### src/rtl/lcd_dma_fetch_engine.sv
`default_nettype none
// ============================================================================
// Module   : lcd_dma_fetch_engine
// Purpose  : Bus-master burst fetch stage feeding the LCD DMA FIFO. Reads the
//            frame buffer in 4/8-word bursts, either as one linear panel or
//            alternating between upper and lower panel buffers.
// Options  : LCD_DMA_PERF_EN adds the stall_cnt output (REQ cycles without
//            a grant, saturating, cleared by fp_pulse).
// Revision : 1.0 - initial release
// ============================================================================
module lcd_dma_fetch_engine #(
  parameter int ADDR_W = 32,
  parameter int DATA_W = 32,
  parameter int CNT_W  = 16
) (
  input  logic              clk,
  input  logic              rst,
  input  logic              enable,
  input  logic              dual_panel,
  input  logic              burst_sel,
  input  logic [ADDR_W-1:0] upbase,
  input  logic [ADDR_W-1:0] lpbase,
  input  logic [CNT_W-1:0]  frame_words,
  input  logic              dma_req,
  input  logic              fifofull,
  input  logic              fp_pulse,
  output logic              m_req,
  output logic [ADDR_W-1:0] m_addr,
  output logic [3:0]        m_len,
  input  logic              m_gnt,
  input  logic              m_rvalid,
  input  logic [DATA_W-1:0] m_rdata,
  input  logic              m_rlast,
  output logic              fifo_push,
  output logic [DATA_W-1:0] fifo_data,
  output logic              busy,
  output logic              frame_done
`ifdef LCD_DMA_PERF_EN
  ,
  output logic [15:0]       stall_cnt
`endif
);

  typedef enum logic [1:0] {
    ST_IDLE = 2'd0,
    ST_REQ  = 2'd1,
    ST_DATA = 2'd2,
    ST_WAIT = 2'd3
  } state_t;

  // Clears the byte-lane bits so the panel pointers stay word aligned.
  localparam logic [ADDR_W-1:0] C_ALIGN_MASK = {{(ADDR_W-2){1'b1}}, 2'b00};

  state_t              state_q;
  logic [ADDR_W-1:0]   up_ptr_q, lp_ptr_q;
  logic [CNT_W-1:0]    up_rem_q, lp_rem_q;
  logic                sel_q;       // 0 = upper panel, 1 = lower panel
  logic                fp_pend_q;   // frame pulse seen while a burst was in flight
  logic                m_req_q;
  logic [ADDR_W-1:0]   m_addr_q;
  logic [3:0]          m_len_q;
  logic                fifo_push_q;
  logic [DATA_W-1:0]   fifo_data_q;
  logic                frame_done_q;

  logic                eff_sel;
  logic [CNT_W-1:0]    sel_rem;
  logic [ADDR_W-1:0]   sel_ptr;
  logic [3:0]          max_len;
  logic [3:0]          burst_len;
  logic                all_done;
  logic                do_reload;
  logic [ADDR_W-1:0]   ptr_step;
  logic [CNT_W-1:0]    rem_step;

  // Panel choice for the next burst: empty panels are skipped in dual mode.
  always_comb begin
    eff_sel = 1'b0;
    if (dual_panel) begin
      if (sel_q) eff_sel = (lp_rem_q == '0) ? 1'b0 : 1'b1;
      else       eff_sel = (up_rem_q == '0) ? 1'b1 : 1'b0;
    end
    sel_rem   = eff_sel ? lp_rem_q : up_rem_q;
    sel_ptr   = eff_sel ? lp_ptr_q : up_ptr_q;
    max_len   = burst_sel ? 4'd8 : 4'd4;
    burst_len = (sel_rem < {{(CNT_W-4){1'b0}}, max_len}) ? sel_rem[3:0] : max_len;
    all_done  = dual_panel ? ((up_rem_q == '0) && (lp_rem_q == '0)) : (up_rem_q == '0);
    ptr_step  = {{(ADDR_W-6){1'b0}}, m_len_q, 2'b00};
    rem_step  = {{(CNT_W-4){1'b0}}, m_len_q};
    // Frame restart applies immediately when idle, or as a burst finishes.
    do_reload = (fp_pulse && ((state_q == ST_IDLE) || (state_q == ST_WAIT))) ||
                ((state_q == ST_DATA) && m_rvalid && m_rlast && (fp_pend_q || fp_pulse));
  end

  // Fetch FSM with registered bus, FIFO and status outputs.
  always_ff @(posedge clk or posedge rst) begin
    if (rst) begin
      state_q      <= ST_IDLE;
      up_ptr_q     <= '0;
      lp_ptr_q     <= '0;
      up_rem_q     <= '0;
      lp_rem_q     <= '0;
      sel_q        <= 1'b0;
      fp_pend_q    <= 1'b0;
      m_req_q      <= 1'b0;
      m_addr_q     <= '0;
      m_len_q      <= '0;
      fifo_push_q  <= 1'b0;
      fifo_data_q  <= '0;
      frame_done_q <= 1'b0;
    end else begin
      fifo_push_q  <= (state_q == ST_DATA) && m_rvalid;
      if ((state_q == ST_DATA) && m_rvalid) fifo_data_q <= m_rdata;
      frame_done_q <= 1'b0;
      case (state_q)
        ST_IDLE: begin
          if (all_done) frame_done_q <= 1'b1;
          if (!fp_pulse) begin
            if (all_done) begin
              state_q <= ST_WAIT;
            end else if (enable && dma_req && !fifofull && (sel_rem != '0)) begin
              state_q  <= ST_REQ;
              m_req_q  <= 1'b1;
              m_addr_q <= sel_ptr;
              m_len_q  <= burst_len;
              sel_q    <= eff_sel;
            end
          end
        end
        ST_REQ: begin
          if (fp_pulse) fp_pend_q <= 1'b1;
          if (m_gnt) begin
            m_req_q <= 1'b0;
            state_q <= ST_DATA;
            if (sel_q) begin
              lp_ptr_q <= lp_ptr_q + ptr_step;
              lp_rem_q <= lp_rem_q - rem_step;
            end else begin
              up_ptr_q <= up_ptr_q + ptr_step;
              up_rem_q <= up_rem_q - rem_step;
            end
          end
        end
        ST_DATA: begin
          if (fp_pulse) fp_pend_q <= 1'b1;
          if (m_rvalid && m_rlast) begin
            state_q <= ST_IDLE;
            sel_q   <= dual_panel & ~sel_q;
          end
        end
        ST_WAIT: begin
          if (fp_pulse) state_q <= ST_IDLE;
        end
        default: state_q <= ST_IDLE;
      endcase
      if (do_reload) begin
        up_ptr_q  <= upbase & C_ALIGN_MASK;
        lp_ptr_q  <= lpbase & C_ALIGN_MASK;
        up_rem_q  <= frame_words;
        lp_rem_q  <= frame_words;
        sel_q     <= 1'b0;
        fp_pend_q <= 1'b0;
      end
    end
  end

`ifdef LCD_DMA_PERF_EN
  logic [15:0] stall_cnt_q;

  // Saturating count of request cycles left waiting for a grant.
  always_ff @(posedge clk or posedge rst) begin
    if (rst) begin
      stall_cnt_q <= '0;
    end else if (fp_pulse) begin
      stall_cnt_q <= '0;
    end else if ((state_q == ST_REQ) && !m_gnt && (stall_cnt_q != 16'hFFFF)) begin
      stall_cnt_q <= stall_cnt_q + 16'd1;
    end
  end

  assign stall_cnt = stall_cnt_q;
`endif

  assign m_req      = m_req_q;
  assign m_addr     = m_addr_q;
  assign m_len      = m_len_q;
  assign fifo_push  = fifo_push_q;
  assign fifo_data  = fifo_data_q;
  assign busy       = (state_q == ST_REQ) || (state_q == ST_DATA);
  assign frame_done = frame_done_q;

endmodule
`default_nettype wire

### config.mk
export PLATFORM = asap7
export DESIGN_NAME = lcd_dma_fetch_engine
export DESIGN_NICKNAME = d
export VERILOG_FILES = /design/src/rtl/lcd_dma_fetch_engine.sv
export SDC_FILE = /design/constraint.sdc
export NUM_CORES = 1
export LEC_CHECK = 0
export BUFFER_PORTS_ARGS = -buffer_cell BUFx4_ASAP7_75t_R
export CELL_PAD_IN_SITES_DETAIL_PLACEMENT = 1
export CELL_PAD_IN_SITES_GLOBAL_PLACEMENT = 1
export CORE_MARGIN = 1.5
export CORE_UTILIZATION = 45
export CORNER = TC
export CTS_BUF_LIST = BUFx8_ASAP7_75t_R
export CTS_CLUSTER_DIAMETER = 50
export DETAILED_ROUTE_END_ITERATION = 10
export GPL_TIMING_DRIVEN = 0
export PLACE_DENSITY = 0.87
export RECOVER_POWER = 100
export SETUP_SLACK_MARGIN = 5.0
export SYNTH_ARGS = -nofsm -noshare
export SYNTH_HDL_FRONTEND = slang
export SYNTH_SLANG_ARGS = --single-unit
### constraint.sdc
# times in ps, capacitances in fF
create_clock -name clk -period 1270 [get_ports clk]
set_input_delay 254 -clock clk [delete_from_list [all_inputs] [get_ports clk]]
set_output_delay 254 -clock clk [all_outputs]
set_load 1 [all_outputs]
==> results.md <==
* Drt first-iter violations at between 200 and 250
* Total grt overflow at 0
* Switching part of the total power at 0.3744
* Share of power burned in registers at 0.388
* First-pass GRT wire length at 5949 µm
* Clk slew on worst S/H paths at between 15 and 20 ps
* LEAKAGE at between 100 and 150 nW
* Cell Area, Synth at about 140 µm²
* Critical Path AT at 680 ps
* Worst slew pin tran at 459.3 ps
* Num CTS Buffers at 17
* Vias at ~11,000
* Crit Reg-Reg Startpoint: m_len[1]
* Top-count cell post-synth: DFFASRHQNx1
* Worst path bufs/invs at 3
* Worst R2R Setup Slack at about 800 ps
* Top-area cell type share of the netlist area at 0.4451
* Final setup violation count at 0
* Row cnt at 65
* Largest net degree at the start of global routing at 59
* Post-synth top flop: DFFASRHQNx1
* Fillers at 2,196
* Fraction of registers with async set/reset at 1.000
* Synthesized flop and latch total at between 150 and 200
* Cell Count Post-Placement at around 1,500
* Post-synth top area cell: DFFASRHQNx1
* CTS hold repair buffers at 0
* Critical path data required time at about 1400 ps
* Core ar. at between 300 and 400 µm²
* Top Ports at roughly 200
* Die Width at 20.67 µm
* IO buf count at between 150 and 200
* Non-Filler Instances at approximately 1,500
* Mean area per synthesized cell at about 0.14 µm²
* GR Util M3 at 0.2295
* Crit Path Category: in2async
* Routed WL at a little under 4000 µm
* Die Height at between 20 and 25 µm
* Distinct cells, synth at between 40 and 50
* CP Cell Sequence: BUFx4 -> INVx1 -> BUFx2
* Total GRT Usage at 0.1104
* Diodes inserted at 0
* Critical Path Start Type: input port
* Worst-Skew Late Latency at between 60 and 70 ps
* Clock root buffer: BUFx8
* Crit-path max FO at 58
* Comb pwr share at 0.479
* Post-Route Setup TNS at 0 ps
* P per Cell Area at 4933 nW/µm²
* Critical path's top delay family: buffers and inverters
* Vias per cell at 7.581
* Hold path depth at 1
* Resized Gates After CTS at 0
* HP Start: fp_pend_q
* CTS sink cnt at ~170
* Pint at ~540 µW
* DRC errors left at 0
* Status: complete, but fails checks
* H-tree depth at 4
* Die area at approximately 430 µm²
* Top cells by area, synth: DFFASRHQNx1 45%, AO21x1 9.0%, AOI211x1 4.2%, INVx1 3.9%, AND3x1 3.7%
* CP endpoint kind: asynchronous set/reset pin
* CP max stage delay at roughly 180 ps
* Routing usage on M4 at 0.02887
* Minimum clock period after layout at just under 600 ps
* Fin crit share at 0.4639
* Final hold vios at 0
* Cells after synthesis at roughly 980
* Antenna viol nets, final at 0
* Top Usage Layer GRT: M2
* TritonRoute pass-1 iters at 4
* Share of post-route cells with drive strength above 1 at 0.3409
* Slowest CP cell: INVx1
* Clk pwr share at 0.134
* Net count, final at approximately 1,500
* Setup bufs post-CTS at 0
* Total of max-cap violations at 1
* Worst hold path endpoint: fp_pend_q
* Yosys warns at 1
* Max-slew violation count at 53
* Maximum VDD drop at 1.140 mV
* Synth cell count leaders: 165 x DFFASRHQNx1, 145 x AO21x1, 126 x INVx1
* GR Util M2 at 0.2503
* Sequential-to-total area share from yosys stat at 0.4451
* Unrepaired setup endpoints after global routing: false
* Clock skew at slightly above 6 ps
* DR WL/cell at about 2.6 µm
* Peak Freq at ~1700 MHz
* Vias in the first global route at around 10,000
* Sw Pwr at around 320 µW
* Area growth syn-to-layout at 25.03%
* CTS tree: done
* Initial core utilization at 0.4535
* Detailed placer's ending HPWL at just over 3000 µm
* Placer congestion estimate at around 0.58
* RR Endpoint: up_ptr_q[29]
* Max-slew headroom at -0.4354
* R2R depth at 10
* Longest Clk Path Bufs at 2
* Violated checks: max-capacitance violations, max-slew violations
* Worst min path class: reg2reg
## power by group through the flow
stage	sequential (mW)	clock (mW)	combinational, mW
3_3_place_gp	0.337	0	0.407
4_1_cts	0.334	0.116	0.417
6_report	0.336	0.116	0.415
3_5_place_dp	0.338	0	0.415
2_1_floorplan	0.325	0	0.307
5_1_grt	0.340	0.121	0.434
## metrics by stage
step / utilization / hold slack [ps] / setup slack, ps / cell area, µm² / power [mW]
after detailed placement: 0.5536 / 59.24 / 715.5 / 171.5 / 0.7525
after global routing: 0.5670 / 60.36 / 677.7 / 175.7 / 0.8955
final: 0.5670 / 58.64 / 680.8 / 175.7 / 0.8669
after CTS: 0.5697 / 58.70 / 745.0 / 176.5 / 0.8672
after global placement: 0.5506 / 58.70 / 409.8 / 170.6 / 0.7441
after floorplan: - / 56.41 / 566.9 / 147.8 / 0.6322
## worst register-to-register path, stage delays in order, from the launching register on
cell and delay (ps):
DFFASRHQNx1 66, INVx1 50, FAx1 42, INVx1 23, FAx1 30, MAJx2 37, OR3x1 37, OR5x1 58
OR3x1 34, XNOR2x2 29, AO221x1 23
## state kept, by name, summed over array words and instances (netlist names)
| name | flops |
|---|---|
| up_ptr_q | 30 |
| lp_rem_q | 16 |
| m_addr | 30 |
| lp_ptr_q | 30 |
| state_q | 2 |
| m_len | 4 |
| fp_pend_q | 1 |
| m_req | 1 |
| fifo_data | 32 |
| frame_done | 1 |
| fifo_push | 1 |
| up_rem_q | 16 |
| sel_q | 1 |
## layout make-up
cell class | instances | area (µm²) | share of cell area
Multi-Input combinational cell | 621 | 67.53 | 0.3843
Inverter | 126 | 5.511 | 0.03136
Clock buffer | 18 | 3.149 | 0.01792
Tap cell | 130 | 3.791 | 0.02157
Tie cell | 167 | 7.305 | 0.04157
Buffer | 65 | 4.811 | 0.02738
Clock inverter | 13 | 1.837 | 0.01045
Timing Repair Buffer | 189 | 19.23 | 0.1094
Sequential cell | 165 | 62.55 | 0.3560
## routing by layer
metal	part of all wire	vias to the layer above	wire, µm
M7	0	-	0
M6	0	0	0
M5	0.038	0	148
M4	0.12	149	468
M3	0.50	877	1951
M2	0.35	6321	1368
M1	-	3979	-
## cell usage in the layout, fill, tap and decap left out, drive strengths merged
cell type	instances
OAI21	16
OR3	28
AOI21	11
OR2	17
AO221	12
TIELO	2
NOR2	24
NOR3	3
OAI22	2
TIEHI	165
AND5	4
NAND2	13
OA31	2
OA221	1
AND2	46
OR5	13
AO22	6
OA21	48
OA211	16
OR4	20
FA	8
OA22	2
AOI211	34
AND3	60
XNOR2	22
AO32	16
DFFASRHQN	165
AND4	16
AO21	146
INV	136
BUF	272
NAND3	7
AO31	1
CKINVDC	3
AOI22	1
XOR2	19
MAJ	7
## how the worst max path moves through the flow
stage | startpoint | endpoint | cells past startpoint
after floorplan | rst | fifo_data[0] | 1
after global placement | rst | up_rem_q[6] | 2
after CTS | m_len[2] | m_len[2] | 2
after detailed placement | m_rvalid | up_ptr_q[6] | 7
after global routing | rst | up_rem_q[0] | 3
final | rst | lp_rem_q[1] | 3
## cells by family after synthesis
family	after synthesis	synth area share
buf+inv	191	0.07366
simple gates	251	0.1688
flops	165	0.4451
fa+ha+maj	15	0.01816
other cells	2	0.0006225
compound gates	314	0.2468
xor+xnor	41	0.04689
Power figures use the tool's default switching activity.
